--- config.mk ---
export PLATFORM = asap7
export DESIGN_NAME = mmio_router
export DESIGN_NICKNAME = d
export VERILOG_FILES = /design/src/rtl/mmio_router_pkg.sv /design/src/rtl/mmio_decode.sv /design/src/rtl/mmio_router.sv
export SDC_FILE = /design/constraint.sdc
export NUM_CORES = 1
export LEC_CHECK = 0
export ABC_AREA = 1
export ABC_CLOCK_PERIOD_IN_PS = 1220
export BUFFER_PORTS_ARGS = -buffer_cell BUFx2_ASAP7_75t_R
export CAP_MARGIN = 10
export CORE_MARGIN = 3
export CORE_UTILIZATION = 45
export CORNER = WC
export DETAILED_ROUTE_END_ITERATION = 8
export GPL_ROUTABILITY_DRIVEN = 0
export HOLD_SLACK_MARGIN = 10.0
export PLACE_DENSITY = 0.75
export SYNTH_ARGS = -nofsm -noshare
export SYNTH_HDL_FRONTEND = slang
export SYNTH_SLANG_ARGS = --single-unit
--- constraint.sdc ---
# times in ps, capacitances in fF
create_clock -name clk -period 1220 [get_ports clk]
set_clock_uncertainty 10 [all_clocks]
set_input_delay 122 -clock clk [delete_from_list [all_inputs] [get_ports clk]]
set_output_delay 122 -clock clk [all_outputs]
set_load 1 [all_outputs]
--- src/rtl/mmio_router_pkg.sv ---
// Shared definitions for the data-side MMIO router.
//   - state_e         : 2-bit FSM encoding (IDLE, STROBE, WAIT, DONE)
//   - WAIT_W          : width of each per-slot wait field
//   - DEF_REGION_ID   : default region IDs for the vmem/timer/keyboard/loader map
//   - DEF_REGION_WAIT : default wait cycles for the same map
//   - slot_w()        : width of a slot index, at least one bit
package mmio_router_pkg;

    typedef enum logic [1:0] {
        StIdle   = 2'd0,
        StStrobe = 2'd1,
        StWait   = 2'd2,
        StDone   = 2'd3
    } state_e;

    localparam int unsigned WAIT_W = 4;

    // Slot 0 = text memory, 1 = timer, 2 = keyboard, 3 = loader RAM.
    localparam logic [15:0] DEF_REGION_ID   = {4'hf, 4'he, 4'hd, 4'hc};
    localparam logic [15:0] DEF_REGION_WAIT = {4'd1, 4'd0, 4'd0, 4'd2};

    function automatic int unsigned slot_w(input int unsigned n);
        return (n > 1) ? $clog2(n) : 1;
    endfunction

endpackage

--- src/rtl/mmio_decode.sv ---
// Combinational region decoder.
// Compares the address region field against every slot ID; the lowest-index
// matching slot wins.
//   sel  in  SEL_W  : address region field
//   hit  out 1      : some slot matched
//   slot out SLOT_W : index of the winning slot (0 when no hit)
module mmio_decode
    import mmio_router_pkg::*;
#(
    parameter int unsigned NUM_REGIONS = 4,
    parameter int unsigned SEL_W       = 4,
    parameter int unsigned SLOT_W      = 2,
    parameter logic [NUM_REGIONS*SEL_W-1:0] REGION_ID = DEF_REGION_ID
) (
    input  logic [SEL_W-1:0]  sel,
    output logic              hit,
    output logic [SLOT_W-1:0] slot
);

    // Walk from the top down so the lowest index is the last write and wins.
    always_comb begin
        hit  = 1'b0;
        slot = '0;
        for (int i = NUM_REGIONS - 1; i >= 0; i--) begin
            if (sel == REGION_ID[i*SEL_W +: SEL_W]) begin
                hit  = 1'b1;
                slot = SLOT_W'(i);
            end
        end
    end

endmodule

--- src/rtl/mmio_router.sv ---
// Data-side address router between the CPU memory stage and the memory system.
// Accesses are steered to the data cache (default region) or to one of
// NUM_REGIONS peripheral slots. A peripheral access is registered, issues a
// one-cycle strobe, waits the slot's fixed latency, captures read data and
// then releases mem_stall for exactly one cycle (DONE).
//   clk, rst          : clock, asynchronous active-low reset
//   dmem_read_in/write_in, dmem_addr, data_from_reg, dmem_byte_w_en : CPU request
//   dmem_data_out, mem_stall : CPU response
//   dc_read_out, dc_write_out, dc_data_in, cache_stall : data cache side
//   per_sel, per_stb, per_wen, per_addr, per_wdata, per_be, per_rdata : peripheral side
module mmio_router
    import mmio_router_pkg::*;
#(
    parameter int unsigned NUM_REGIONS = 4,
    parameter int unsigned ADDR_W      = 30,
    parameter int unsigned DATA_W      = 32,
    parameter int unsigned SEL_MSB     = 29,
    parameter int unsigned SEL_LSB     = 26,
    parameter logic [NUM_REGIONS*(SEL_MSB-SEL_LSB+1)-1:0] REGION_ID   = DEF_REGION_ID,
    parameter logic [NUM_REGIONS*WAIT_W-1:0]              REGION_WAIT = DEF_REGION_WAIT
) (
    input  logic                          clk,
    input  logic                          rst,
    // CPU side
    input  logic                          dmem_read_in,
    input  logic                          dmem_write_in,
    input  logic [ADDR_W-1:0]             dmem_addr,
    input  logic [DATA_W-1:0]             data_from_reg,
    input  logic [DATA_W/8-1:0]           dmem_byte_w_en,
    output logic [DATA_W-1:0]             dmem_data_out,
    output logic                          mem_stall,
    // Data cache side
    output logic                          dc_read_out,
    output logic                          dc_write_out,
    input  logic [DATA_W-1:0]             dc_data_in,
    input  logic                          cache_stall,
    // Peripheral side
    output logic [NUM_REGIONS-1:0]        per_sel,
    output logic                          per_stb,
    output logic                          per_wen,
    output logic [ADDR_W-1:0]             per_addr,
    output logic [DATA_W-1:0]             per_wdata,
    output logic [DATA_W/8-1:0]           per_be,
    input  logic [NUM_REGIONS*DATA_W-1:0] per_rdata
);

    localparam int unsigned SEL_W  = SEL_MSB - SEL_LSB + 1;
    localparam int unsigned SLOT_W = slot_w(NUM_REGIONS);
    localparam int unsigned BE_W   = DATA_W / 8;

    state_e              state_q, state_d;
    logic [WAIT_W-1:0]   cnt_q, cnt_d;
    logic [SLOT_W-1:0]   slot_q, slot_d;
    logic                wen_q, wen_d;
    logic [ADDR_W-1:0]   addr_q, addr_d;
    logic [DATA_W-1:0]   wdata_q, wdata_d;
    logic [BE_W-1:0]     be_q, be_d;
    logic [DATA_W-1:0]   rdata_q, rdata_d;

    logic                hit;
    logic [SLOT_W-1:0]   hit_slot;
    logic                req;
    logic                per_start;
    logic [WAIT_W-1:0]   wait_sel;
    logic [DATA_W-1:0]   rdata_sel;

    mmio_decode #(
        .NUM_REGIONS (NUM_REGIONS),
        .SEL_W       (SEL_W),
        .SLOT_W      (SLOT_W),
        .REGION_ID   (REGION_ID)
    ) u_decode (
        .sel  (dmem_addr[SEL_MSB:SEL_LSB]),
        .hit  (hit),
        .slot (hit_slot)
    );

    assign req       = dmem_read_in | dmem_write_in;
    assign per_start = req & hit;

    // Per-slot latency and read data, selected by the registered slot so that
    // CPU input changes mid-access have no effect.
    always_comb begin
        wait_sel  = '0;
        rdata_sel = '0;
        for (int i = 0; i < NUM_REGIONS; i++) begin
            if (slot_q == SLOT_W'(i)) begin
                wait_sel  = REGION_WAIT[i*WAIT_W +: WAIT_W];
                rdata_sel = per_rdata[i*DATA_W +: DATA_W];
            end
        end
    end

    // Next-state logic.
    always_comb begin
        state_d = state_q;
        cnt_d   = cnt_q;
        slot_d  = slot_q;
        wen_d   = wen_q;
        addr_d  = addr_q;
        wdata_d = wdata_q;
        be_d    = be_q;
        rdata_d = rdata_q;

        unique case (state_q)
            StIdle: begin
                if (per_start) begin
                    slot_d  = hit_slot;
                    // Read and write together is treated as a write.
                    wen_d   = dmem_write_in;
                    addr_d  = dmem_addr;
                    wdata_d = data_from_reg;
                    be_d    = dmem_byte_w_en;
                    state_d = StStrobe;
                end
            end
            StStrobe: begin
                cnt_d   = wait_sel;
                state_d = (wait_sel != '0) ? StWait : StDone;
            end
            StWait: begin
                cnt_d = cnt_q - WAIT_W'(1);
                if (cnt_q <= WAIT_W'(1)) begin
                    state_d = StDone;
                end
            end
            StDone: begin
                // Always pass through IDLE so a held request starts a fresh access.
                state_d = StIdle;
            end
            default: state_d = StIdle;
        endcase

        // Read data is sampled on the edge that enters DONE.
        if (state_d == StDone && state_q != StDone && !wen_q) begin
            rdata_d = rdata_sel;
        end
    end

    always_ff @(posedge clk or negedge rst) begin
        if (!rst) begin
            state_q <= StIdle;
            cnt_q   <= '0;
            slot_q  <= '0;
            wen_q   <= 1'b0;
            addr_q  <= '0;
            wdata_q <= '0;
            be_q    <= '0;
            rdata_q <= '0;
        end else begin
            state_q <= state_d;
            cnt_q   <= cnt_d;
            slot_q  <= slot_d;
            wen_q   <= wen_d;
            addr_q  <= addr_d;
            wdata_q <= wdata_d;
            be_q    <= be_d;
            rdata_q <= rdata_d;
        end
    end

    // Peripheral outputs are derived from state and registered copies only.
    assign per_stb   = (state_q == StStrobe);
    assign per_wen   = per_stb & wen_q;
    assign per_addr  = addr_q;
    assign per_wdata = wdata_q;
    assign per_be    = be_q;

    always_comb begin
        per_sel = '0;
        for (int i = 0; i < NUM_REGIONS; i++) begin
            per_sel[i] = per_stb && (slot_q == SLOT_W'(i));
        end
    end

    // CPU and cache outputs. Outside IDLE an access is always a peripheral one,
    // whatever the CPU address currently shows.
    always_comb begin
        dc_read_out   = 1'b0;
        dc_write_out  = 1'b0;
        mem_stall     = 1'b0;
        dmem_data_out = '0;
        if (state_q == StIdle && !per_start) begin
            dc_read_out   = dmem_read_in;
            dc_write_out  = dmem_write_in;
            mem_stall     = cache_stall;
            dmem_data_out = dc_data_in;
        end else begin
            mem_stall = (state_q != StDone);
            if (state_q == StDone && !wen_q) begin
                dmem_data_out = rdata_q;
            end
        end
    end

endmodule

======== Yosys cells after proc, flatten, opt, wreduce, memory -nomap -nowiden ========
Index checks and enable logic that the tools add are counted.
W data, S select, Z words.
cells by class
  divide/modulo/power cells ............... 0
  $mul .................................... 0
  shifts and indexed selects .............. 0
  multiplexer cells ....................... 26
  order comparisons ....................... 1
  bitwise operators ....................... 3
  reductions and logical operators ........ 15
  equal/unequal tests ..................... 12
  $add $sub $neg .......................... 1
operators with widths
  kind                   number
  $mux W32               6
  $eq A4 B4 Y1 const B   4
  $mux W2                8
  $eq A2 B2 Y1 const B   5
  $logic_and A1 B1 Y1    8
  $mux W1                8
  $mux W4                2
  $pmux W2 S4            1
  $pmux W4 S2            1
  $eq A2 B1 Y1 const B   2
  $le A4 B1 Y1 const B   1
  $logic_not A2 Y1       2
  $reduce_bool A4 Y1     1
  $sub A4 B1 Y4 const B  1
  $and A1 B1 Y1          2
  $logic_not A1 Y1       2
  $ne A2 B2 Y1 const B   1
  $reduce_and A2 Y1      1
  $reduce_bool A2 Y1     1
  $or A1 B1 Y1           1
storage, ports and cells
  bits in read-only memories .............. 0
  bits in latches ......................... 0
  bits in writable memories ............... 0
  memories ................................ 0
  register bits ........................... 107
  logic and storage cells ................. 66
  input bits .............................. 231

======== Logic depth before layout (Yosys ltp) ========
Gate-level depths: netlist of run 1.
  word-level depth ........................ 11
  mapped depth ............................ 8

======== Cells and area by module ========
A second synthesis of run 1 with hierarchy kept.
second synthesis, totals
  cell total of the unflattened synthesis .. 908
  area total of the unflattened synthesis .. 107.644 um^2
modules (own cells, without submodules)
  module       area an instance (um^2)  instances  cells an instance
  mmio_router  107.192                  1          902
  mmio_decode  0.452                    1          6

======== Worst setup path before layout of run 1 ========
OpenSTA, ideal clock, no wires.
  path type ............................... input -> output
  start point ............................. input dmem_write_in
  end point ............................... output dmem_data_out[22]
  data arrival time ....................... 328.4 ps
  path slack .............................. 759.6 ps
  path buffers ............................ 2
  required time ........................... 1088.0 ps
  stages .................................. 6
  path through ............................ INVx1 > AO21x1 > BUFx2 > AND2x2 > BUFx2 > AO21x1
on the way
  longest elaborated chain between the ends .. 5
ends and longest elaborated chain
  item                 RTL line            RTL
  from (decl)          mmio_router.sv:26   input logic dmem_write_in,
  $or A1 B1 Y1         mmio_router.sv:78   assign req = dmem_read_in | dmem_write_in;
  $and A1 B1 Y1        mmio_router.sv:79   assign per_start = req & hit;
  $logic_not A1 Y1     mmio_router.sv:183  if (state_q == StIdle && !per_start) begin
  $logic_and A1 B1 Y1  mmio_router.sv:183
  $mux W32             mmio_router.sv:183
  to (decl)            mmio_router.sv:30   output logic [DATA_W-1:0] dmem_data_out,
No other way between the ends.

======== Worst setup path in the final report of run 1 ========
  start point ............................. register state_q[0]
  end point ............................... output dmem_data_out[6]
on the way
  longest elaborated chain between the ends .. 4
  elaborated cells on any way between the ends .. 6
ends and longest elaborated chain
  item                    RTL line            RTL
  from (decl)             mmio_router.sv:51   state_e state_q, state_d;
  from (signal assigned)  mmio_router.sv:142  state_q <= StIdle;
  from (signal assigned)  mmio_router.sv:151  state_q <= state_d;
  $eq A2 B2 Y1            mmio_router.sv:190  if (state_q == StDone && !wen_q) begin
  $logic_and A1 B1 Y1     mmio_router.sv:190
  $mux W32                mmio_router.sv:190
  $mux W32 *              mmio_router.sv:183
Mark *: on every way between the ends. The rest lies on a longest branch, timed or not.

==> flow_metrics.env, run 1 <==
export IMPL_clock_sinks=107
export IMPL_setup_violations=0
export IMPL_cts_tree="done"
export IMPL_ys_seq_area_share_pct=37.3
export IMPL_grt_use_total_pct=8.90
export IMPL_drcViolationCount=0
export IMPL_viasPerCell=6.17
export IMPL_syn_area_um2=109
export IMPL_worstSetupStartpointType="flop"
export IMPL_first_iter_violations=158
export IMPL_hold_ws_ps=18.8
export IMPL_power_density_nw_per_um2=3860
export IMPL_ctsResizeCount=0
export IMPL_hold_class="input pin to asynchronous set/reset pin"
export IMPL_hold_violations=0
export IMPL_diodes=0
export IMPL_die_width_um=21.6
export IMPL_cell_internal_pwr_uw=281
export IMPL_grt_pass1_vias=8511
export IMPL_hpwl_um=2950
export IMPL_coreArea_um2=234
export IMPL_dieArea_um2=465
export IMPL_fp_dieH_um=21.6
export IMPL_setup_tns_final_ps=0
export IMPL_cp_end_kind="primary output"
export IMPL_p_sw_uw=258
export IMPL_postCtsHoldBufs=0
export IMPL_setup_slack_ps=450
export IMPL_cts_htree_levels=3
export IMPL_ant_nets=0
export IMPL_post_route_period_util_pct=63.1
export IMPL_synth_ff_type="DFFASRHQNx1"
export IMPL_worstPathMaxFanout=24
export IMPL_clock_path_buffers=2
export IMPL_irDropWorstVdd_uv=1870
export IMPL_critPathArrivalTime_ps=638
export IMPL_grt_pass1_wl_um=5060
export IMPL_first_pass_iters=3
export IMPL_worst_pin_slew_ps=289
export IMPL_ys_warn_count=1
export IMPL_grt_ovfl_total=0
export IMPL_p_clk_share_pct=8.8
export IMPL_r2r_start="slot_q[0]"
export IMPL_avgSynthCellArea_um2=0.121
export IMPL_place_port_buffers=337
export IMPL_max_slew_margin_pct=9.53
export IMPL_synth_commonest_cells="235 x INVx1, 169 x OAI21x1, 107 x DFFASRHQNx1, 90 x AOI21x1, 81 x NOR2x1"
export IMPL_io_pins=338
export IMPL_max_freq_ghz=1.30
export IMPL_cts_post_setup_buffers_inserted=0
export IMPL_fin_crit_ps=770
export IMPL_yosysMostFrequentCell="INVx1"
export IMPL_cp_required_ps=1088
export IMPL_netSwitchingFraction_pct=47.7
export IMPL_use_m4_pct=8.47
export IMPL_routedWlPerCell_um=2.46
export IMPL_syn2layout_area_growth_pct=28.8
export IMPL_routed_wl_um=3520
export IMPL_syn_inst=902
export IMPL_crit_start="state_q[0]"
export IMPL_comb_power_share_pct=61.6
export IMPL_gr_usage_m2_pct=16.6
export IMPL_cts_root_buf="BUFx4"
export IMPL_run_status="completed"
export IMPL_async_reset_ff_share_pct=100
export IMPL_clk_latency_ps=101
export IMPL_final_max_slew_viol_count=0
export IMPL_grt_busiest_layer="M2"
export IMPL_rows=56
export IMPL_max_cap_violations=0
export IMPL_final_nets=1544
export IMPL_yosysTopAreaCell="DFFASRHQNx1"
export IMPL_clkSlewWorstSetupHoldPaths_ps=56
export IMPL_cts_buffers_inserted=9
export IMPL_drive_gt1_share_pct=32.2
export IMPL_ys_top_cells_by_area="DFFASRHQNx1 37%, OAI21x1 18%, AOI21x1 9.6%, INVx1 9.4%, NOR2x1 6.5%"
export IMPL_route_vias_total=8822
export IMPL_gr_usage_m3_pct=13.5
export IMPL_netlist_area_leader_share_pct=37.3
export IMPL_power_leakage_uw=1.31
export IMPL_synth_seq_cells=107
export IMPL_start_util_pct=46.5
export IMPL_rsz0062_at_grt="no"
export IMPL_pwr_share_seq_pct=29.7
export IMPL_finalPower_uw=541
export IMPL_crit_type="flop to primary output"
export IMPL_synth_lib_cells_used_distinct=23
export IMPL_grt_max_degree=73
export IMPL_post_place_ws_ps=515
## logic make-up after synthesis
group | count (synthesis) | synth area share (%)
other | 1 | 0.0402
DFF | 107 | 37.3
AOI/OAI and AO/OA | 297 | 31.0
and+or+nand+nor | 206 | 17.8
buffers and inverters | 291 | 13.9
## state kept, by name, summed over array words and instances, names as in the netlist
| name | flops |
|---|---|
| per_wdata | 32 |
| per_addr | 30 |
| per_be | 4 |
| cnt_q | 4 |
| rdata_q | 32 |
| wen_q | 1 |
| slot_q | 2 |
| state_q | 2 |
## final timing paths
check	end	slack (ps)	cells after the start
max	dmem_data_out[6]	450	6
min	rdata_q[4]	19	1
max reg2reg	rdata_q[28]	513	6
min reg2reg	per_addr[29]	72	1
max in group asynchronous	per_wdata[5]	962	2
min in group clk	per_wdata[21]	24	3
## power groups by stage
stage               combinational (µW)  sequential (µW)  clock, µW
floorplan                          266              159          0
global placement                   333              162          0
detailed placement                 336              163          0
CTS                                337              161       48.0
global route                       354              163       50.5
finish                             333              160       47.5
## routing by layer
layer | up-vias | wire, µm
M1 | 3439 | -
M2 | 4519 | 1030
M3 | 641 | 1270
M4 | 221 | 770
M5 | 2 | 438
M6 | 0 | 0
M7 | - | 0
## worst max-delay path: stages (launching register included)
cell         delay, ps
DFFASRHQNx1        126
NOR2x1              47
NAND2x1             85
BUFx2              139
NOR2x1              51
AO21x1              41
BUFx2               32
## cell usage in the layout, fill, tap and decap left out, types with 3 or more instances in the layout
cell type	Yosys	final
AOI22x1	3	3
AND3x1	3	3
OAI21x1	169	169
AOI21x1	90	90
AND2x2	34	34
NOR2x1	81	81
NOR2x2	4	4
BUFx2	32	342
BUFx4	0	10
AO21x1	35	34
DFFASRHQNx1	107	107
INVx1	235	234
OR3x1	3	3
NAND2x2	18	18
INVx5	1	3
TIEHIx1	1	107
NAND2x1	61	61
## stage by stage
stage	cell area, µm²	std cells	util (%)
after floorplan	113	1008	-
after global placement	138	1414	58.7
after detailed placement	138	1414	58.7
after CTS	140	1430	59.8
after global routing	140	1430	59.8
final	140	1430	59.8
## cell type report
type                       count  area [µm²]
timing repair buffer         347        25.5
multi-input combinational    503        53.1
tap                          112        3.27
sequential                   107        40.6
clock buffer                   9       0.919
tie                          107        4.68
inverter                     238        10.5
clock inverter                 7        1.66
fill                        1364        94.1
(Power assumes the default switching activity.)
==> inputs of run 2 (changes only) <==
--- a/config.mk
+++ b/config.mk
@@ -6,7 +6,7 @@
 export NUM_CORES = 1
 export LEC_CHECK = 0
 export ABC_AREA = 1
-export ABC_CLOCK_PERIOD_IN_PS = 1220
+export ABC_CLOCK_PERIOD_IN_PS = 700
 export BUFFER_PORTS_ARGS = -buffer_cell BUFx2_ASAP7_75t_R
 export CAP_MARGIN = 10
 export CORE_MARGIN = 3
@@ -15,7 +15,7 @@
 export DETAILED_ROUTE_END_ITERATION = 8
 export GPL_ROUTABILITY_DRIVEN = 0
 export HOLD_SLACK_MARGIN = 10.0
-export PLACE_DENSITY = 0.75
+export PLACE_DENSITY = 0.78
 export SYNTH_ARGS = -nofsm -noshare
 export SYNTH_HDL_FRONTEND = slang
 export SYNTH_SLANG_ARGS = --single-unit
==> constraint.sdc (replaced) <==
# times in ps, capacitances in fF
create_clock -name clk -period 700 [get_ports clk]
set_clock_uncertainty 10 [all_clocks]
set_input_delay 70 -clock clk [delete_from_list [all_inputs] [get_ports clk]]
set_output_delay 70 -clock clk [all_outputs]
set_load 1 [all_outputs]
==> run 2 against run 1 <==
Count of clock-buffer cells in the layout stayed put. Wire length is 8.9% higher. First-iteration DRC count is 33% higher. Register-to-register slack worse by 350 ps. Hold slack worse by 5.9 ps. Sequential power is 74% higher. Critical path type unchanged. Largest power group unchanged.
==> flow_metrics.env, run 2 (synthesized netlist as in run 1, its figures left out) <==
export IMPL_routedWlPerCell_um=2.40
export IMPL_fin_crit_ps=627
export IMPL_ant_nets=0
export IMPL_clk_latency_ps=102
export IMPL_r2r_setup_slack_ps=164
export IMPL_max_cap_violations=0
export IMPL_final_nets=1710
export IMPL_grt_pass1_wl_um=5490
export IMPL_use_m4_pct=7.85
export IMPL_gr_usage_m2_pct=18.4
export IMPL_dr_wl_m4_um=820
export IMPL_rsz0062_at_grt="no"
export IMPL_first_pass_iters=4
export IMPL_diodes=0
export IMPL_dieArea_um2=465
export IMPL_most_common_layout_cells="501 x BUFx2, 234 x INVx1, 169 x OAI21x1, 107 x DFFASRHQNx1, 107 x TIEHIx1"
export IMPL_hp_start="per_rdata[51]"
export IMPL_holdPathEnd="rdata_q[19]"
export IMPL_slowest_delay_ps=128
export IMPL_hold_class="input pin to flop"
export IMPL_grt_pass1_vias=9418
export IMPL_die_width_um=21.6
export IMPL_grt_use_total_pct=9.61
export IMPL_setup_slack_ps=73.1
export IMPL_grt_busiest_layer="M2"
export IMPL_wl_m2_um=1110
export IMPL_hpwl_um=2940
export IMPL_route_vias_total=9812
export IMPL_coreArea_um2=234
export IMPL_cp_required_ps=620
export IMPL_worstSetupStartpointType="flop"
export IMPL_grt_max_degree=68
export IMPL_hold_violations=0
export IMPL_max_freq_ghz=1.60
export IMPL_syn2layout_area_growth_pct=40.3
export IMPL_post_route_period_util_pct=89.6
export IMPL_clock_path_buffers=2
export IMPL_worst_pin_slew_ps=272
export IMPL_io_pins=338
export IMPL_power_leakage_uw=1.49
export IMPL_max_slew_margin_pct=15.0
export IMPL_instances_no_fill=1596
export IMPL_place_port_buffers=337
export IMPL_slowest_stage="DFFASRHQNx1"
export IMPL_crit_type="flop to primary output"
export IMPL_routed_wl_um=3830
export IMPL_first_iter_violations=210
export IMPL_hold_depth=5
export IMPL_setup_tns_final_ps=0
export IMPL_dp_cells=1424
export IMPL_irDropWorstVdd_uv=2390
export IMPL_wl_m3_um=1530
export IMPL_r2r_start="slot_q[1]"
export IMPL_clkSlewWorstSetupHoldPaths_ps=54
export IMPL_rr_worst_depth=7
export IMPL_run_status="completed"
export IMPL_cts_tree="done"
export IMPL_critPathArrivalTime_ps=547
export IMPL_crit_chain="NOR2x1 -> NAND2x1 -> BUFx3 -> NOR2x1 -> AO21x1 -> BUFx2"
export IMPL_cp_end_kind="primary output"
export IMPL_fillerInstances=1165
export IMPL_rows=56
export IMPL_drcViolationCount=0
export IMPL_cts_htree_levels=3
export IMPL_setup_violations=0
export IMPL_power_density_nw_per_um2=6370
export IMPL_final_common_cell="BUFx2"
export IMPL_r2r_end="rdata_q[24]"
export IMPL_viasPerCell=6.15
export IMPL_drive_gt1_share_pct=39.8
export IMPL_ctsResizeCount=0
export IMPL_fp_dieH_um=21.6
export IMPL_gr_usage_m3_pct=16.3
export IMPL_grt_ovfl_total=0
export IMPL_cts_root_buf="BUFx4"
export IMPL_start_util_pct=46.5
export IMPL_post_place_ws_ps=172
export IMPL_cts_buffers_inserted=9
export IMPL_path_common_cell="NOR2x1"
export IMPL_worstPathMaxFanout=32
export IMPL_clock_sinks=107
export IMPL_final_max_slew_viol_count=0
## run 2: report_power, final
part	switching, µW	internal [µW]	leakage, µW
sequential	37.9	241	0.247
combinational	370	239	1.21
clock	57.6	26.0	0.0315
total	466	506	1.49
## run 2: cell type report
type / instances / area [µm²] / area share (%)
clock buffer: 9 / 0.919 / 0.601
tap: 112 / 3.27 / 2.14
sequential: 107 / 40.6 / 26.6
clock inverter: 7 / 1.74 / 1.14
inverter: 238 / 10.5 / 6.90
multi-input combinational: 503 / 53.1 / 34.8
tie: 107 / 4.68 / 3.06
timing repair buffer: 513 / 37.9 / 24.8
## run 2: metal layers
metal	vias to the layer above	share of wire [%]
M6	0	0
M2	5008	29
M5	0	9.6
M1	3771	-
M7	-	0
M3	843	40
M4	190	21
## run 2: timing repair
action / in CTS / in global routing
setup buffers: 0 / 0
hold buffers: 146 / 10
endpoints found under the hold margin: 129 / 10
## run 2: worst max-delay path by stage
stage | startpoint | to | cells past startpoint | slack (ps)
after floorplan | state_q[0] | rdata_q[22] | 8 | 283
after global routing | state_q[0] | dmem_data_out[20] | 6 | 55
after detailed placement | slot_q[1] | rdata_q[28] | 7 | 172
after global placement | slot_q[1] | rdata_q[28] | 7 | 182
final | state_q[0] | dmem_data_out[31] | 6 | 73
after CTS | state_q[0] | dmem_data_out[17] | 6 | 79
## run 2: stage by stage
| stage | power, µW | util (%) | hold WS [ps] | instance area, µm² |
|---|---|---|---|---|
| global route | 1020 | 65.2 | 10.1 | 153 |
| detailed placement | 875 | 59.2 | 70.8 | 139 |
| floorplan | 739 | - | 31.8 | 113 |
| CTS | 970 | 64.9 | 10.3 | 152 |
| finish | 973 | 65.2 | 13.0 | 153 |
| global placement | 868 | 59.2 | 71.9 | 139 |
## run 2: critical path: cells and delay by family, from the launching register on
kind / cells / cell delay, ps
buffers and inverters: 2 / 129
AOI/OAI and AO/OA: 1 / 41
and+or+nand+nor: 3 / 126
DFF: 1 / 128
